This design was run with a modified .lib file in place of the original IHP SG13G2 PDK's. Gate delays, capacitances and power were changed (see the excerpt below), so these are not the results of the original IHP SG13G2. The PDK's .lef, .gds and wire RC files are unchanged.

--- src/rtl/regr_pipe.sv ---
// rtl/regr_pipe.sv - elastic multi-stage pipeline register with per-stage skid buffers
// Every stage is a main register plus a one-entry skid, so each ready is a flop output.
module regr_pipe #(
  parameter int            N         = 32,
  parameter int            STAGES    = 1,
  parameter logic [N-1:0]  RESET_VAL = '0
) (
  input  logic                             clk,
  input  logic                             rst,
  input  logic                             flush,
  input  logic                             in_valid,
  output logic                             in_ready,
  input  logic [N-1:0]                     in_data,
  output logic                             out_valid,
  input  logic                             out_ready,
  output logic [N-1:0]                     out_data,
  output logic [$clog2(2*STAGES+1)-1:0]    occupancy
);

  localparam int OW = $clog2(2*STAGES+1);

  logic [STAGES-1:0] main_v_q, main_v_d;
  logic [STAGES-1:0] skid_v_q, skid_v_d;
  logic [N-1:0]      main_d_q [STAGES];
  logic [N-1:0]      main_d_d [STAGES];
  logic [N-1:0]      skid_d_q [STAGES];
  logic [N-1:0]      skid_d_d [STAGES];

  logic [STAGES-1:0] up_valid;
  logic [STAGES-1:0] dn_ready;
  logic [N-1:0]      up_data  [STAGES];
  logic [STAGES-1:0] stage_acc;
  logic [STAGES-1:0] stage_emit;

  logic [OW-1:0]     occ_q, occ_d;
  logic              accept;
  logic              emit;

  // Stage k is fed by stage k-1's main register; its ready is stage k+1's empty skid.
  always_comb begin
    up_valid[0]        = in_valid;
    up_data[0]         = in_data;
    dn_ready[STAGES-1] = out_ready;
    for (int k = 1; k < STAGES; k++) begin
      up_valid[k]   = main_v_q[k-1];
      up_data[k]    = main_d_q[k-1];
      dn_ready[k-1] = !skid_v_q[k];
    end
  end

  assign stage_acc  = up_valid & ~skid_v_q;
  assign stage_emit = main_v_q & dn_ready;

  always_comb begin
    main_v_d = main_v_q;
    skid_v_d = skid_v_q;
    main_d_d = main_d_q;
    skid_d_d = skid_d_q;
    for (int k = 0; k < STAGES; k++) begin
      if (!main_v_q[k]) begin
        if (stage_acc[k]) begin
          main_v_d[k] = 1'b1;
          main_d_d[k] = up_data[k];
        end
      end else if (stage_emit[k]) begin
        // A full skid always drains into main first; ready was low so nothing new arrives.
        if (skid_v_q[k]) begin
          main_d_d[k] = skid_d_q[k];
          skid_v_d[k] = 1'b0;
        end else if (stage_acc[k]) begin
          main_d_d[k] = up_data[k];
        end else begin
          main_v_d[k] = 1'b0;
        end
      end else if (stage_acc[k]) begin
        skid_v_d[k] = 1'b1;
        skid_d_d[k] = up_data[k];
      end
    end
  end

  assign in_ready  = !skid_v_q[0];
  assign out_valid = main_v_q[STAGES-1];
  assign out_data  = main_d_q[STAGES-1];
  assign occupancy = occ_q;
  assign accept    = in_valid && in_ready;
  assign emit      = out_valid && out_ready;

  always_comb begin
    occ_d = occ_q;
    if (accept && !emit) begin
      occ_d = occ_q + OW'(1);
    end else if (!accept && emit) begin
      occ_d = occ_q - OW'(1);
    end
  end

  always_ff @(posedge clk or negedge rst) begin
    if (!rst) begin
      main_v_q <= '0;
      skid_v_q <= '0;
      occ_q    <= '0;
      for (int k = 0; k < STAGES; k++) begin
        main_d_q[k] <= RESET_VAL;
        skid_d_q[k] <= RESET_VAL;
      end
    end else if (flush) begin
      main_v_q <= '0;
      skid_v_q <= '0;
      occ_q    <= '0;
      for (int k = 0; k < STAGES; k++) begin
        main_d_q[k] <= RESET_VAL;
        skid_d_q[k] <= RESET_VAL;
      end
    end else begin
      main_v_q <= main_v_d;
      skid_v_q <= skid_v_d;
      occ_q    <= occ_d;
      for (int k = 0; k < STAGES; k++) begin
        main_d_q[k] <= main_d_d[k];
        skid_d_q[k] <= skid_d_d[k];
      end
    end
  end

endmodule

--- config.mk ---
export PLATFORM = ihp-sg13g2
export DESIGN_NAME = regr_pipe
export DESIGN_NICKNAME = d
export VERILOG_FILES = /design/src/rtl/regr_pipe.sv
export SDC_FILE = /design/constraint.sdc
export NUM_CORES = 1
export LEC_CHECK = 0
export BUFFER_PORTS_ARGS = -buffer_cell sg13g2_buf_4
export CAP_MARGIN = 15
export CELL_PAD_IN_SITES_DETAIL_PLACEMENT = 0
export CELL_PAD_IN_SITES_GLOBAL_PLACEMENT = 1
export CORE_MARGIN = 35
export CORE_UTILIZATION = 30
export CTS_BUF_LIST = sg13g2_buf_8
export DETAILED_ROUTE_END_ITERATION = 12
export LIB_FILES = /design/modified/sg13g2_stdcell_typ_1p20V_25C.lib
export PLACE_DENSITY = 0.55
export SYNTH_ARGS = -nofsm -noshare
export SYNTH_HDL_FRONTEND = slang
export SYNTH_SLANG_ARGS = --single-unit
--- constraint.sdc ---
create_clock -name clk -period 1.7 [get_ports clk]
set_input_delay 0.34 -clock clk [delete_from_list [all_inputs] [get_ports clk]]
set_output_delay 0.34 -clock clk [all_outputs]
set_load 0.05 [all_outputs]
--- ihp-sg13g2_excerpts/config.mk ---
# From ihp-sg13g2/config.mk (excerpt)
# A value set with ?= is a default, which the design's own settings replace.
export DONT_USE_CELLS += \
sg13g2_lgcp_1 \
sg13g2_sighold \
sg13g2_slgcp_1 \
sg13g2_dfrbp_2
export IO_PLACER_V ?= Metal2
export IO_PLACER_H ?= Metal3
export MIN_ROUTING_LAYER    ?= Metal2
export MAX_ROUTING_LAYER    ?= Metal5
--- ihp-sg13g2_excerpts/tech.lef ---
# From ihp-sg13g2/lef/sg13g2_tech.lef (excerpt)
LAYER Metal1
  TYPE ROUTING ;
  DIRECTION HORIZONTAL ;
  PITCH 0.42 ;
  WIDTH 0.16 ;
END Metal1
LAYER Metal2
  TYPE ROUTING ;
  DIRECTION VERTICAL ;
  PITCH 0.48 ;
  WIDTH 0.20 ;
END Metal2
LAYER Metal3
  TYPE ROUTING ;
  DIRECTION HORIZONTAL ;
  PITCH 0.42 ;
  WIDTH 0.20 ;
END Metal3
LAYER Metal4
  TYPE ROUTING ;
  DIRECTION VERTICAL ;
  PITCH 0.48 ;
  WIDTH 0.20 ;
END Metal4
LAYER Metal5
  TYPE ROUTING ;
  DIRECTION HORIZONTAL ;
  PITCH 0.42 ;
  WIDTH 0.20 ;
END Metal5
# From ihp-sg13g2/lef/sg13g2_stdcell.lef (excerpt)
SITE CoreSite
  CLASS CORE ;
  SIZE 0.48 BY 3.78 ;
END CoreSite
--- ihp-sg13g2_excerpts/setRC.tcl ---
# From ihp-sg13g2/setRC.tcl (excerpt)
# Resistance in kohm and capacitance in pF, per um of wire. Final timing uses extracted values instead.
set_layer_rc -layer Metal2 -resistance 2.53519E-03 -capacitance 1.69121E-04
set_layer_rc -layer Metal3 -resistance 1.54329E-03 -capacitance 1.82832E-04
set_layer_rc -layer Metal4 -resistance 6.31424E-04 -capacitance 1.66454E-04
set_layer_rc -layer Metal5 -resistance 6.84051E-04 -capacitance 8.57431E-05
set_wire_rc -signal -resistance 2.07259E-03 -capacitance 1.73072E-04
set_wire_rc -clock -resistance 2.48603E-03 -capacitance 1.44812E-04
--- ihp-sg13g2_excerpts/modified/cells.lib ---
/* modified .lib: these are not the original PDK's values */
/* Excerpt of the modified library that the flow read. Cells: for some kinds of gate, the type with
   the most total area after synthesis (run 1). It also covers part of the worst setup path after
   synthesis (run 1). Delay tables are given for some arcs of that path, cut to the rows and columns
   near its slews and loads. Of an arc's conditions, only those that set its delay on the path are
   kept. The other tables are samples, cut to their first index points. Other cells, attributes and
   tables are omitted. */
/* /design/modified/sg13g2_stdcell_typ_1p20V_25C.lib (modified) */
library (sg13g2_stdcell_typ_1p20V_25C) {
  delay_model : table_lookup;
  capacitive_load_unit (1,pf);
  leakage_power_unit : "1pW";
  time_unit : "1ns";
  voltage_unit : "1V";
  input_threshold_pct_fall : 50;
  input_threshold_pct_rise : 50;
  nom_voltage : 1.2;
  output_threshold_pct_fall : 50;
  output_threshold_pct_rise : 50;
  slew_lower_threshold_pct_fall : 20;
  slew_lower_threshold_pct_rise : 20;
  slew_upper_threshold_pct_fall : 80;
  slew_upper_threshold_pct_rise : 80;
  power_lut_template (POWER_7x7ds1) {
    variable_1 : input_transition_time;
    variable_2 : total_output_net_capacitance;
  }
  lu_table_template (TIMING_DELAY_7x7ds1) {
    variable_1 : input_net_transition;
    variable_2 : total_output_net_capacitance;
  }
  power_lut_template (passive_POWER_7x1ds1) {
    variable_1 : input_transition_time;
  }
  cell (sg13g2_a21oi_2) {
    area : 14.5152;
    cell_leakage_power : 155.683;
    pin (Y) {
      direction : "output";
      function : "!((A1*A2)+B1)";
      timing () {
        related_pin : "B1";
        timing_sense : negative_unate;
        timing_type : combinational;
        when : "(A1 * !A2)";
        cell_rise (TIMING_DELAY_7x7ds1) {
          index_1 ("0.0186, 0.0966");
          index_2 ("0.001, 0.0468");
          values ( \
            "0.0711526, 0.31364", \
            "0.116916, 0.376008" \
          );
        }
      }
      internal_power () {
        related_pin : "B1";
        rise_power (POWER_7x7ds1) {
          index_1 ("0.0186, 0.0966, 0.174");
          index_2 ("0.001, 0.0468");
          values ( \
            "0.00310684, 0.00382158", \
            "0.00309723, 0.00351243", \
            "0.00342523, 0.00334117" \
          );
        }
      }
    }
    pin (A1) {
      direction : "input";
      capacitance : 0.00470856;
      rise_capacitance : 0.00466407;
      fall_capacitance : 0.00475305;
    }
    pin (A2) {
      direction : "input";
      capacitance : 0.00492503;
      rise_capacitance : 0.0049988;
      fall_capacitance : 0.00485125;
    }
    pin (B1) {
      direction : "input";
      capacitance : 0.00456849;
      rise_capacitance : 0.00468314;
      fall_capacitance : 0.00445383;
    }
  }
  cell (sg13g2_a22oi_1) {
    area : 10.8486;
    pin (Y) {
      direction : "output";
      function : "!((A1*A2)+(B1*B2))";
      timing () {
        related_pin : "B1";
        timing_sense : negative_unate;
        timing_type : combinational;
        when : "(A1 * !A2)";
        cell_rise (TIMING_DELAY_7x7ds1) {
          index_1 ("0.0186, 0.0966, 0.174");
          index_2 ("0.001, 0.0234, 0.039");
          values ( \
            "0.100912, 0.335034, 0.49469", \
            "0.155041, 0.398652, 0.558801", \
            "0.191962, 0.459552, 0.620994" \
          );
        }
      }
    }
    pin (A1) {
      direction : "input";
      capacitance : 0.00251392;
      rise_capacitance : 0.00249526;
      fall_capacitance : 0.00253259;
    }
    pin (A2) {
      direction : "input";
      capacitance : 0.00250751;
      rise_capacitance : 0.00254912;
      fall_capacitance : 0.00246591;
    }
    pin (B1) {
      direction : "input";
      capacitance : 0.00246067;
      rise_capacitance : 0.00257179;
      fall_capacitance : 0.00234957;
    }
    pin (B2) {
      direction : "input";
      capacitance : 0.00244247;
      rise_capacitance : 0.00249382;
      fall_capacitance : 0.00239112;
    }
  }
  cell (sg13g2_and2_1) {
    area : 9.072;
    cell_leakage_power : 64.6767;
    pin (X) {
      direction : "output";
      function : "(A*B)";
      timing () {
        related_pin : "A";
        timing_sense : positive_unate;
        timing_type : combinational;
        cell_rise (TIMING_DELAY_7x7ds1) {
          index_1 ("0.0186, 0.0966");
          index_2 ("0.001, 0.0234, 0.039");
          values ( \
            "0.0722643, 0.147239, 0.194876", \
            "0.107351, 0.183387, 0.23094" \
          );
        }
      }
    }
    pin (A) {
      direction : "input";
      capacitance : 0.00211032;
      rise_capacitance : 0.00211183;
      fall_capacitance : 0.00210881;
    }
    pin (B) {
      direction : "input";
      capacitance : 0.00210498;
      rise_capacitance : 0.00214928;
      fall_capacitance : 0.00206067;
    }
  }
  cell (sg13g2_buf_2) {
    area : 9.072;
    pin (X) {
      direction : "output";
      function : "A";
      timing () {
        related_pin : "A";
        timing_sense : positive_unate;
        timing_type : combinational;
        cell_rise (TIMING_DELAY_7x7ds1) {
          index_1 ("0.0966, 0.174");
          index_2 ("0.001, 0.0468, 0.078");
          values ( \
            "0.125301, 0.220729, 0.27931", \
            "0.157762, 0.255175, 0.313845" \
          );
        }
      }
    }
    pin (A) {
      direction : "input";
      capacitance : 0.00206922;
      rise_capacitance : 0.00210377;
      fall_capacitance : 0.00203466;
    }
  }
  cell (sg13g2_buf_8) {
    area : 23.5872;
    cell_leakage_power : 256.295;
    pin (X) {
      direction : "output";
      function : "A";
    }
    pin (A) {
      direction : "input";
      capacitance : 0.00676697;
      rise_capacitance : 0.00687999;
      fall_capacitance : 0.00665395;
    }
  }
  cell (sg13g2_dfrbpq_1) {
    area : 48.9888;
    cell_leakage_power : 234.837;
    pin (Q) {
      direction : "output";
      function : "IQ";
      timing () {
        related_pin : "CLK";
        timing_sense : non_unate;
        timing_type : rising_edge;
        cell_rise (TIMING_DELAY_7x7ds1) {
          index_1 ("0.0186, 0.0966");
          index_2 ("0.0234, 0.039, 0.0648");
          values ( \
            "0.274729, 0.328441, 0.41756", \
            "0.32203, 0.375886, 0.464561" \
          );
        }
      }
    }
    pin (CLK) {
      direction : "input";
      capacitance : 0.00290816;
      rise_capacitance : 0.00311782;
      fall_capacitance : 0.00266357;
      internal_power () {
        rise_power (passive_POWER_7x1ds1) {
          index_1 ("0.0186, 0.0966, 0.174");
          values ( \
            "0.00916884, 0.00884821, 0.00887013" \
          );
        }
      }
    }
    pin (D) {
      direction : "input";
      capacitance : 0.0014906;
      rise_capacitance : 0.00148001;
      fall_capacitance : 0.00150121;
    }
    pin (RESET_B) {
      direction : "input";
      capacitance : 0.00534099;
      rise_capacitance : 0.00535142;
      fall_capacitance : 0.0053323;
    }
    ff (IQ,IQN) {
      clear : "RESET_B'";
      clocked_on : "CLK";
      next_state : "D";
    }
  }
  cell (sg13g2_inv_1) {
    area : 5.4432;
    cell_leakage_power : 28.9815;
    pin (Y) {
      direction : "output";
      function : "!(A)";
      timing () {
        related_pin : "A";
        timing_sense : negative_unate;
        timing_type : combinational;
        cell_rise (TIMING_DELAY_7x7ds1) {
          index_1 ("0.0186, 0.0966, 0.174");
          index_2 ("0.001, 0.0234, 0.039");
          values ( \
            "0.0271454, 0.112064, 0.169141", \
            "0.0525801, 0.16814, 0.227491", \
            "0.0652863, 0.21256, 0.278833" \
          );
        }
      }
    }
    pin (A) {
      direction : "input";
      capacitance : 0.00215059;
      rise_capacitance : 0.0021894;
      fall_capacitance : 0.00211178;
    }
  }
  cell (sg13g2_nand2_1) {
    area : 7.2576;
    pin (Y) {
      direction : "output";
      function : "!(A*B)";
      timing () {
        related_pin : "B";
        timing_sense : negative_unate;
        timing_type : combinational;
        cell_fall (TIMING_DELAY_7x7ds1) {
          index_1 ("0.0186, 0.0966");
          index_2 ("0.001, 0.0234, 0.039");
          values ( \
            "0.0648627, 0.237124, 0.354939", \
            "0.110435, 0.305361, 0.424627" \
          );
        }
      }
    }
    pin (A) {
      direction : "input";
      capacitance : 0.00256848;
      rise_capacitance : 0.0026056;
      fall_capacitance : 0.00253136;
    }
    pin (B) {
      direction : "input";
      capacitance : 0.00265053;
      rise_capacitance : 0.00275547;
      fall_capacitance : 0.00254558;
    }
  }
  cell (sg13g2_nand2_2) {
    area : 10.8864;
    cell_leakage_power : 65.8439;
    pin (Y) {
      direction : "output";
      function : "!(A*B)";
      internal_power () {
        related_pin : "B";
        rise_power (POWER_7x7ds1) {
          index_1 ("0.0186, 0.0966");
          index_2 ("0.001, 0.0468, 0.078");
          values ( \
            "0.00203393, 0.00220974, 0.00217958", \
            "0.00188551, 0.00206498, 0.00208703" \
          );
        }
      }
    }
    pin (A) {
      direction : "input";
      capacitance : 0.00497654;
      rise_capacitance : 0.00505896;
      fall_capacitance : 0.00489414;
    }
    pin (B) {
      direction : "input";
      capacitance : 0.00508469;
      rise_capacitance : 0.00529756;
      fall_capacitance : 0.00487182;
    }
  }
  cell (sg13g2_nor2_1) {
    area : 7.2576;
    cell_leakage_power : 55.5587;
    pin (Y) {
      direction : "output";
      function : "!(A+B)";
      timing () {
        related_pin : "B";
        timing_sense : negative_unate;
        timing_type : combinational;
        cell_fall (TIMING_DELAY_7x7ds1) {
          index_1 ("0.0186, 0.0966, 0.174");
          index_2 ("0.001, 0.0234");
          values ( \
            "0.030056, 0.101025", \
            "0.0591792, 0.1641", \
            "0.0747247, 0.211195" \
          );
        }
      }
    }
    pin (A) {
      direction : "input";
      capacitance : 0.0022501;
      rise_capacitance : 0.00222901;
      fall_capacitance : 0.00227119;
    }
    pin (B) {
      direction : "input";
      capacitance : 0.0021601;
      rise_capacitance : 0.00221465;
      fall_capacitance : 0.00210555;
    }
  }
  cell (sg13g2_o21ai_1) {
    area : 9.072;
    cell_leakage_power : 96.2464;
    pin (Y) {
      direction : "output";
      function : "!((A1+A2)*B1)";
      timing () {
        related_pin : "A1";
        timing_sense : negative_unate;
        timing_type : combinational;
        cell_rise (TIMING_DELAY_7x7ds1) {
          index_1 ("0.0186, 0.0966");
          index_2 ("0.001, 0.0234, 0.039");
          values ( \
            "0.0701836, 0.234808, 0.347533", \
            "0.100116, 0.268834, 0.381856" \
          );
        }
      }
    }
    pin (A1) {
      direction : "input";
      capacitance : 0.00289953;
      rise_capacitance : 0.00297919;
      fall_capacitance : 0.00281987;
    }
    pin (A2) {
      direction : "input";
      capacitance : 0.00287292;
      rise_capacitance : 0.00303368;
      fall_capacitance : 0.00271215;
    }
    pin (B1) {
      direction : "input";
      capacitance : 0.00276028;
      rise_capacitance : 0.00283767;
      fall_capacitance : 0.00268289;
    }
  }
  cell (sg13g2_or3_1) {
    area : 12.7008;
    cell_leakage_power : 78.0307;
    pin (X) {
      direction : "output";
      function : "(A+B+C)";
      timing () {
        related_pin : "A";
        timing_sense : positive_unate;
        timing_type : combinational;
        cell_rise (TIMING_DELAY_7x7ds1) {
          index_1 ("0.0186, 0.0966, 0.174");
          index_2 ("0.001, 0.0234");
          values ( \
            "0.0942523, 0.193008", \
            "0.153945, 0.253276", \
            "0.194529, 0.295454" \
          );
        }
      }
    }
    pin (A) {
      direction : "input";
      capacitance : 0.0018419;
      rise_capacitance : 0.00184942;
      fall_capacitance : 0.0018344;
    }
    pin (B) {
      direction : "input";
      capacitance : 0.00179462;
      rise_capacitance : 0.00182071;
      fall_capacitance : 0.00176852;
    }
    pin (C) {
      direction : "input";
      capacitance : 0.00170619;
      rise_capacitance : 0.00177457;
      fall_capacitance : 0.00163781;
    }
  }
  cell (sg13g2_xnor2_1) {
    area : 14.5152;
    cell_leakage_power : 109.07;
    pin (Y) {
      direction : "output";
      function : "!(A^B)";
      timing () {
        related_pin : "A";
        timing_sense : non_unate;
        timing_type : combinational;
        cell_rise (TIMING_DELAY_7x7ds1) {
          index_1 ("0.0186, 0.0966, 0.174");
          index_2 ("0.001, 0.0234");
          values ( \
            "0.0772425, 0.264709", \
            "0.116352, 0.310388", \
            "0.140647, 0.349841" \
          );
        }
      }
    }
    pin (A) {
      direction : "input";
      capacitance : 0.00460987;
      rise_capacitance : 0.00463708;
      fall_capacitance : 0.00458265;
    }
    pin (B) {
      direction : "input";
      capacitance : 0.00417241;
      rise_capacitance : 0.00418988;
      fall_capacitance : 0.00415495;
    }
  }
}
# results with the modified .lib
[The excerpt's cells in the synthesized netlist (run 1)]
Instances and area
  dfrbpq_1: count 68, area 3331.2 µm²
  a21oi_2: count 61, area 885.4 µm²
  nand2_2: count 62, area 675.0 µm²
  a22oi_1: count 33, area 358.0 µm²
  buf_8: count 11, area 259.5 µm²
  nor2_1: count 33, area 239.5 µm²
  nand2_1: count 7, area 50.8 µm²
  buf_2: count 2, area 18.1 µm²
  xnor2_1: count 1, area 14.5 µm²
  or3_1: count 1, area 12.7 µm²
  inv_1: count 2, area 10.9 µm²
  and2_1: count 1, area 9.1 µm²
  o21ai_1: count 1, area 9.1 µm²
  other types (12): count 99, area 907.2 µm²
  all cells: count 382, area 6781.0 µm²

[Worst setup path after synthesis (run 1), arc by arc]
OpenSTA, ideal clock, no wires.
Start of the path
  kind: reg-to-reg
  launch clock arrival: 0.0000 ns
Arcs
  dfrbpq_1: pins CLK to Q, edge in and out rise to rise, input transition 0.0000 ns, fanout 3, output load 0.0589 pF, cell delay 0.3859 ns, output arrival 0.3859 ns
  buf_8: pins A to X, edge in and out rise to rise, input transition 0.3042 ns, fanout 10, output load 0.0251 pF, cell delay 0.2122 ns, output arrival 0.5982 ns
  nand2_1: pins B to Y, edge in and out rise to fall, input transition 0.0524 ns, fanout 1, output load 0.0024 pF, cell delay 0.0956 ns, output arrival 0.6938 ns
  a22oi_1: pins B1 to Y, edge in and out fall to rise, input transition 0.0813 ns, fanout 1, output load 0.0021 pF, cell delay 0.1563 ns, output arrival 0.8501 ns
  buf_2: pins A to X, edge in and out rise to rise, input transition 0.1187 ns, fanout 5, output load 0.0251 pF, cell delay 0.1850 ns, output arrival 1.0351 ns
  buf_8: pins A to X, edge in and out rise to rise, input transition 0.0864 ns, fanout 10, output load 0.0222 pF, cell delay 0.1301 ns, output arrival 1.1652 ns
  nor2_1: pins B to Y, edge in and out rise to fall, input transition 0.0370 ns, fanout 1, output load 0.0044 pF, cell delay 0.0491 ns, output arrival 1.2144 ns
  a21oi_2: pins B1 to Y, edge in and out fall to rise, input transition 0.0923 ns, fanout 1, output load 0.0015 pF, cell delay 0.1171 ns, output arrival 1.3315 ns
End of the path
  arrival: 1.3315 ns
  required time: 1.5322 ns
  setup slack: 0.2007 ns

# results with the modified .lib
==> flow_metrics.tcl, run 1 <==
set metrics [dict create \
    status "finished, violations left" \
    violations "fanout limit" \
    clock_power_share 0.285 \
    clockBufferDepth 2 \
    setup_viol 0 \
    fin_skew_ns 0.00419 \
    cp-startpoint "out_valid" \
    period_needed_ns 1.54 \
    io_pins 73 \
    grt_antenna_before_repair 0 \
    wl_metal3_mm 7.73 \
    drv_fanout 1 \
    synthTopCellsByArea "dfrbpq_1, a21oi_2, nand2_2" \
    synth.largest_area_cell "dfrbpq_1" \
    routed_wl_mm 16.2 \
    min_from "flush" \
    p_comb_frac 0.163 \
    taps 0 \
    maxSlewHeadroom 0.853 \
    grt_max_degree 17 \
    post-route-util 0.381 \
    synth_ff_type "dfrbpq_1" \
    fp-row-count 39 \
    synth_seq_area_share 0.491 \
    crit_path_max_incr_delay_ns 0.28 \
    dp_cells 486 \
    cap_violations 0 \
    pwr-share-seq 0.552 \
    drtIter0Drc 131 \
    gr-total-overflow 0 \
    clock-sinks 68 \
    io_buffers 72 \
    timing.hold.ws_ns 0.284 \
    slew_viol_final 0 \
    critPathLaunchType "flop" \
    wl_metal4_um 63 \
    finish.instance_area_um2 8430 \
    drtAntennaViolNets 0 \
    clock_latency_ns 0.29 \
    fp.dieW_um 220 \
    drt-metal2-wl_mm 8.43 \
    crit_slowest_cell "dfrbpq_1" \
    clkTransAtPathRegs_ns 0.04 \
    fin_cells 521 \
    h-tree-depth 4 \
    dp_hpwl_mm 12.9 \
    vias 2965 \
    clockRootBuffer "buf_8" \
    antenna_cells 0 \
    rsz0062_at_grt "false" \
    synth.avg_cell_area_um2 17.8 \
    syn_nets 419 \
    area_delta_synth_final_pct 24.3 \
    syn_area_um2 6780 \
    holdBufCountCts 0 \
    vias_per_cell 5.69 \
    grt_pass1_wl_mm 24.3 \
    crit_fanout 8 \
    post-route-period-util 0.909 \
    critPathCaptureType "flop" \
    ir_drop_mv 11.5 \
    power_density_nw_per_um2 419 \
    cts_tree "built" \
    yosysTopAreaCellShare 0.491 \
    fp.dieH_um 220 \
    wire_per_inst_um 31.1 \
    fmax_mhz 647 \
    die-area_um2 48600 \
    yosysUniqueCellTypes 25 \
    min_path_type "input port to flop" \
    syn-instance-count 382 \
    gp_congestion 0.521 \
    coreArea_um2 22100 \
    drtPass1Iterations 4 \
    grt_pass1_vias 3340 \
    cts_buffers 17 \
    placed_area_um2 7900 \
    drc 0 \
    intPower_mw 2.64 \
    drive_gt1_frac 0.472 \
    grtUsageTotal 0.0453 \
    tightest_slew_ns 0.369 \
    fin_nets 548 \
    start_util 0.306 \
    cp_cell_sequence "nor2b_2 -> and2_1 -> buf_1 -> nand2_2 -> a21oi_2" \
    synth_warnings 1 \
    fin_tns_setup_ns 0 \
    crit_arrival_ns 1.65 \
    switchingPower_mw 0.887 \
    switching_share 0.251 \
    critPathKind "flop to flop" \
    cp.required_ns 1.81 \
    ys_ff_latch 68 \
    finalHoldViolCount 0 \
    p_leak_nw 558 \
    r2r_start "out_valid" \
]
per-stage QoR:
stage,power [mW],setup slack [ns]
finish,3.53,0.155
CTS,3.56,0.0300
global placement,2.55,-0.142
floorplan,2.31,0.201
detailed placement,2.55,-0.184
global route,3.69,0.00486
state kept, by name (all words and copies together) (netlist names):
signal     count
occupancy      2
out_valid      1
out_data      32
skid_d_q      32
skid_v_q       1
critical path: cells and delay by family (launching register included):
family,cells,cell delay (ns)
and+or+nand+nor,3,0.66
DFF,1,0.28
buffers and inverters,1,0.28
AOI/OAI and AO/OA,1,0.13
cells in the final DEF, fill, tap and decap left out, drive strengths merged:
cell	netlist	final
xnor2	1	1
a21o	1	1
xor2	1	1
nand2b	65	65
buf	32	159
a221oi	1	1
and2	1	1
a22oi	33	33
inv	3	15
a21oi	66	66
or3	1	1
o21ai	1	1
nor2b	2	2
nand2	69	69
nor2	35	35
dfrbpq	68	68
nand3	2	2
repair_timing:
item                                    CTS  global route
endpoints found under the hold margin     0             0
gates resized for setup                   1             7
endpoints found under the setup margin   27            26
pin swaps                                 1             2
setup buffers                             3             3
cell type report:
class / instances / area [µm²]
clock inverter: 12 / 65.3
inverter: 3 / 18.1
multi-input combinational: 279 / 3010
clock buffer: 17 / 401
sequential: 68 / 3330
timing repair buffer: 142 / 1610
fill: 1442 / 13700
layer usage:
| layer | global-route usage | vias to the layer above | part of all wire |
|---|---|---|---|
| Metal5 | 0 | - | 0 |
| Metal3 | 0.0791 | 13 | 0.48 |
| Metal1 | - | 1597 | - |
| Metal2 | 0.104 | 1355 | 0.52 |
| Metal4 | 0 | 0 | 0.0039 |
worst paths after layout:
check                      cells after the start      endpoint  slack (ns)
min in group asynchronous                      1  out_data[21]        0.33
min                                            2      skid_v_q        0.28
min reg2reg                                    2  out_data[15]        0.41
max                                            5  skid_d_q[16]        0.16
max in group asynchronous                      3  occupancy[0]        0.78
max reg2reg                                    5  skid_d_q[16]        0.16
cell usage after synthesis, types with 2 or more instances:
cell,number
nor2b_2,2
nand3_1,2
inv_1,2
nand2_2,62
buf_4,2
buf_8,11
buf_2,2
dfrbpq_1,68
nor2_2,2
nand2_1,7
nand2b_1,64
a21oi_2,61
a22oi_1,33
nor2_1,33
buf_1,17
a21oi_1,5
cell families after synthesis:
family          count (synthesis)  synth area share
compound gates                102             0.195
flops                          68             0.491
buf+inv                        35            0.0661
simple gates                  175             0.243
xor+xnor                        2           0.00428
power groups by stage:
| stage | sequential (mW) | combinational, mW | clock (mW) |
|---|---|---|---|
| CTS | 1.95 | 0.586 | 1.03 |
| floorplan | 2.12 | 0.196 | 0 |
| global placement | 1.97 | 0.581 | 0 |
| detailed placement | 1.97 | 0.581 | 0 |
| global route | 1.96 | 0.634 | 1.10 |
| finish | 1.95 | 0.575 | 1.01 |
No activity file was read; power rests on OpenSTA's default activity.
==> run 2, diff against run 1 <==
Settings changed: BUFFER_PORTS_ARGS -buffer_cell sg13g2_buf_4 to not set, DONT_BUFFER_PORTS set to 1, PLACE_DENSITY 0.55 to 0.51.
# results with the modified .lib
==> flow_metrics.tcl, run 2 (synthesized netlist as in run 1, its figures left out) <==
set metrics [dict create \
    status "finished, violations left" \
    violations "fanout limit" \
    r2r-end "out_data[4]" \
    vias 2724 \
    cts_buffers 17 \
    grt_pass1_vias 2955 \
    fin_ws_ns 0.103 \
    grt_antenna_before_repair 0 \
    gr-total-overflow 0 \
    min_path_type "input port to flop" \
    cts_tree "built" \
    r2r_start "skid_v_q" \
    clockBufferDepth 2 \
    critPathLaunchType "flop" \
    drive_gt1_frac 0.378 \
    slew_viol_final 0 \
    grt_pass1_wl_mm 23.0 \
    clkTransAtPathRegs_ns 0.04 \
    drtPass1Iterations 4 \
    r2r_slack_ns 0.10 \
    min_from "flush" \
    pwr-share-seq 0.626 \
    antenna_cells 0 \
    clock_power_share 0.303 \
    drtAntennaViolNets 0 \
    coreArea_um2 22100 \
    reg2reg_depth 7 \
    dp_hpwl_mm 11.6 \
    critPathKind "flop to flop" \
    drc 0 \
    crit_path_max_incr_delay_ns 0.26 \
    switchingPower_mw 0.827 \
    fin_skew_ns 0.00464 \
    io_buffers 0 \
    clock-sinks 68 \
    holdBufCountCts 0 \
    use_metal4 0 \
    fp.dieW_um 220 \
    crit_fanout 8 \
    area_delta_synth_final_pct 7.22 \
    start_util 0.306 \
    wire_per_inst_um 37.1 \
    cp_cell_sequence "buf_1 -> nand2_1 -> a22oi_1 -> buf_4 -> buf_4 -> nor2_1 -> a21oi_2" \
    gp_congestion 0.505 \
    finish.instance_area_um2 7270 \
    cap_violations 0 \
    fp-row-count 39 \
    dp_cells 393 \
    final_common_cell "dfrbpq_1" \
    whs_endpoint "skid_d_q[24]" \
    maxSlewHeadroom 0.861 \
    switching_share 0.245 \
    placed_area_um2 6690 \
    h-tree-depth 4 \
    drtIter0Drc 77 \
    grtUsageTotal 0.0444 \
    vias_per_cell 6.28 \
    taps 0 \
    fin_cells 434 \
    min_path_cells 1 \
    io_pins 73 \
    routed_wl_mm 16.1 \
    grtUsagemetal3 0.0782 \
    clockRootBuffer "buf_8" \
    post-route-period-util 0.939 \
    grt.busiest_layer "Metal2" \
    crit_top_cell "buf_4" \
    crit_arrival_ns 1.72 \
    cp.required_ns 1.82 \
    p_leak_nw 603 \
    grt_max_degree 69 \
    setup_viol 0 \
    grt_util_metal2 0.101 \
    critPathCaptureType "flop" \
    tightest_slew_ns 0.348 \
    fp.dieH_um 220 \
    intPower_mw 2.54 \
    fmax_mhz 626 \
    period_needed_ns 1.60 \
    fin_nets 461 \
    die-area_um2 48600 \
    layout_common_cells "dfrbpq_1, nand2b_1, nand2_2, a21oi_2, buf_1" \
    finalHoldViolCount 0 \
    crit_slowest_cell "dfrbpq_1" \
    p_comb_frac 0.071 \
    ir_drop_mv 6.00 \
    dp_worst_setup_slack_ns 0.0589 \
    clock_latency_ns 0.30 \
    drv_fanout 1 \
    power_density_nw_per_um2 464 \
]
[run 2: cell count changes in the layout (fill, tap and decap cells not counted), sizes merged]
cell / previous run / this run
buf: 159 / 72
[run 2: worst max path at each step]
stage,start,to
global placement,in_valid,skid_d_q[2]
finish,skid_v_q,out_data[4]
global route,skid_v_q,out_data[3]
detailed placement,out_valid,out_data[3]
floorplan,out_valid,out_data[0]
CTS,out_valid,skid_d_q[3]
[run 2: cell type report]
class | count | area, µm²
clock inverters | 12 | 65.3
inverters | 3 | 18.1
multi-input cells | 279 | 3000
flip-flops and latches | 68 | 3330
clock buffers | 17 | 401
fillers | 1459 | 14900
repair buffers | 55 | 454
[run 2: what timing repair did]
action	CTS	global route
setup buffers	0	12
gates resized for setup	0	7
setup endpoints to repair	0	44
[run 2: power groups by stage]
stage / combinational (mW) / sequential [mW] / clock [mW]
final: 0.241 / 2.11 / 1.02
after global routing: 0.276 / 2.13 / 1.11
after CTS: 0.238 / 2.12 / 1.05
after detailed placement: 0.236 / 2.14 / 0
after global placement: 0.235 / 2.14 / 0
after floorplan: 0.196 / 2.12 / 0
[run 2: metal layers]
metal | vias up | routed length (µm)
Metal4 | 0 | 72
Metal3 | 6 | 7580
Metal5 | - | 0
Metal1 | 1425 | -
Metal2 | 1293 | 8470
[run 2: worst max-delay path, delay by kind of cell (launching register included)]
family / cells / cell delay [ns]
and+or+nand+nor: 2 / 0.19
AOI/OAI and AO/OA: 2 / 0.39
buffers and inverters: 3 / 0.59
DFF: 1 / 0.26
[run 2: through the flow]
step | utilization | TNS (ns) | hold slack, ns | power, mW
CTS | 0.323 | 0 | 0.122 | 3.41
finish | 0.328 | 0 | 0.118 | 3.37
global placement | 0.302 | 0 | 0.409 | 2.38
floorplan | - | 0 | 0.399 | 2.31
detailed placement | 0.302 | 0 | 0.415 | 2.38
global route | 0.328 | -0.827 | 0.123 | 3.51
==> run 3, diff against run 2 <==
Settings changed: MAX_ROUTING_LAYER set to Metal4.
# results with the modified .lib
==> flow_metrics.tcl, run 3 (synthesized netlist as in run 1, its figures left out) <==
set metrics [dict create \
    status "finished, violations left" \
    violations "fanout limit" \
    multi_input_area_um2 3000 \
    gr-total-overflow 0 \
    clock_power_share 0.301 \
    intPower_mw 2.54 \
    dp_worst_setup_slack_ns 0.0589 \
    p_leak_nw 603 \
    drive_gt1_frac 0.381 \
    grt_max_degree 69 \
    critPathKind "flop to flop" \
    period_needed_ns 1.61 \
    area_delta_synth_final_pct 6.98 \
    vias_per_cell 6.31 \
    fin_skew_ns 0.00505 \
    clock_latency_ns 0.29 \
    path_buf_inv 2 \
    switchingPower_mw 0.820 \
    drc 0 \
    grtUsageTotal 0.0612 \
    clockRootBuffer "buf_8" \
    tightest_slew_ns 0.349 \
    fmax_mhz 622 \
    cp_cell_sequence "nand2b_2 -> a22oi_1 -> buf_4 -> buf_4 -> nor2_1 -> a21oi_2" \
    dp_hpwl_mm 11.6 \
    io_pins 73 \
    grt_pass1_wl_mm 23.0 \
    ff_latch_area_um2 3330 \
    r2r_start "skid_v_q" \
    cts_buffers 17 \
    drtPass1Iterations 4 \
    finalHoldViolCount 0 \
    wire_per_inst_um 37.1 \
    crit_slowest_cell "a22oi_1" \
    crit_path_max_incr_delay_ns 0.29 \
    ir_drop_mv 6.00 \
    die-area_um2 48600 \
    taps 0 \
    cap_violations 0 \
    cpLargestDelayFamily "buffers and inverters" \
    r2r_slack_ns 0.09 \
    post-route-period-util 0.946 \
    clockBufferDepth 2 \
    coreArea_um2 22100 \
    crit_top_cell "buf_4" \
    dp_cells 393 \
    vias 2731 \
    maxSlewHeadroom 0.861 \
    cts_tree "built" \
    fp-row-count 39 \
    switching_share 0.244 \
    final_common_cell "dfrbpq_1" \
    crit_arrival_ns 1.73 \
    drt-metal2-wl_mm 8.46 \
    cp-startpoint "skid_v_q" \
    setup_viol 0 \
    io_buffers 0 \
    start_util 0.306 \
    cp.required_ns 1.82 \
    crit_cells 6 \
    grt_antenna_before_repair 0 \
    drv_fanout 1 \
    critPathCaptureType "flop" \
    fin_cells 433 \
    gp_congestion 0.623 \
    crit_fanout 8 \
    critPathLaunchType "flop" \
    clock-sinks 68 \
    fin_nets 460 \
    wl_metal4_um 63 \
    p_comb_frac 0.072 \
    slew_viol_final 0 \
    fp.dieW_um 220 \
    wl_metal3_mm 7.56 \
    clkTransAtPathRegs_ns 0.04 \
    reg2reg_depth 6 \
    fillers 1462 \
    r2r-end "out_data[4]" \
    drtIter0Drc 66 \
    layout_common_cells "dfrbpq_1, nand2b_1, nand2_2, a21oi_2, buf_1" \
    grt_pass1_vias 2986 \
    rsz0062_at_grt "true" \
    fin_ws_ns 0.0917 \
    pwr-share-seq 0.628 \
    drtAntennaViolNets 0 \
    worstSetupEndpoint "out_data[4]" \
    h-tree-depth 4 \
    routed_wl_mm 16.1 \
    antenna_cells 0 \
    power_density_nw_per_um2 464 \
    min_path_type "input port to flop" \
    fp.dieH_um 220 \
]
==> run 3: worst min path at each step <==
stage                     cells past startpoint           end  slack, ns          from
after global routing                          1  skid_d_q[24]       0.12         flush
after detailed placement                      2  skid_d_q[29]       0.42  skid_d_q[29]
final                                         1  skid_d_q[24]       0.12         flush
after floorplan                               2  skid_d_q[20]       0.40  skid_d_q[20]
after CTS                                     1  skid_d_q[24]       0.12         flush
after global placement                        2  skid_d_q[23]       0.41  skid_d_q[23]
==> run 3: through the flow <==
stage          instance area (µm²)   util  hold WS, ns  power (mW)  setup TNS [ns]
2_1_floorplan                 6780      -        0.399        2.31               0
3_3_place_gp                  6690  0.302        0.409        2.38               0
3_5_place_dp                  6690  0.302        0.415        2.38               0
4_1_cts                       7150  0.323        0.122        3.41               0
5_1_grt                       7260  0.328        0.117        3.51           -1.02
6_report                      7260  0.328        0.117        3.36               0
==> run 3: power groups by stage <==
| stage | logic (mW) | clock network (mW) | registers [mW] |
|---|---|---|---|
| after floorplan | 0.196 | 0 | 2.12 |
| after global placement | 0.235 | 0 | 2.14 |
| after detailed placement | 0.236 | 0 | 2.14 |
| after CTS | 0.238 | 1.05 | 2.12 |
| after global routing | 0.276 | 1.11 | 2.13 |
| final | 0.241 | 1.01 | 2.11 |
==> run 3: area by class of cell <==
class	instances	area share
Inverter	3	0.00250
Clock buffer	17	0.0553
Multi-Input combinational cell	279	0.414
Clock inverter	12	0.00900
Sequential cell	68	0.459
Timing Repair Buffer	54	0.0603
==> run 3: worst register-to-register path: cells and delay by family (launching register included) <==
family	cells	stage delay (ns)
AOI/OAI and AO/OA	2	0.42
buffers and inverters	2	0.43
DFF	1	0.25
and+or+nand+nor	2	0.34
==> run 3: layer usage <==
layer   vias to the layer above  part of all wire  global-route usage
Metal2                     1294              0.53               0.102
Metal1                     1426                 -                   -
Metal4                        0            0.0039                   0
Metal3                       11              0.47              0.0775
Metal5                        -                 0                   -
==> run 3: what timing repair did <==
action	4_1_cts	5_1_grt
gates resized for setup	0	6
setup buffers	0	11
setup endpoints to repair	0	45
hold buffers	0	0
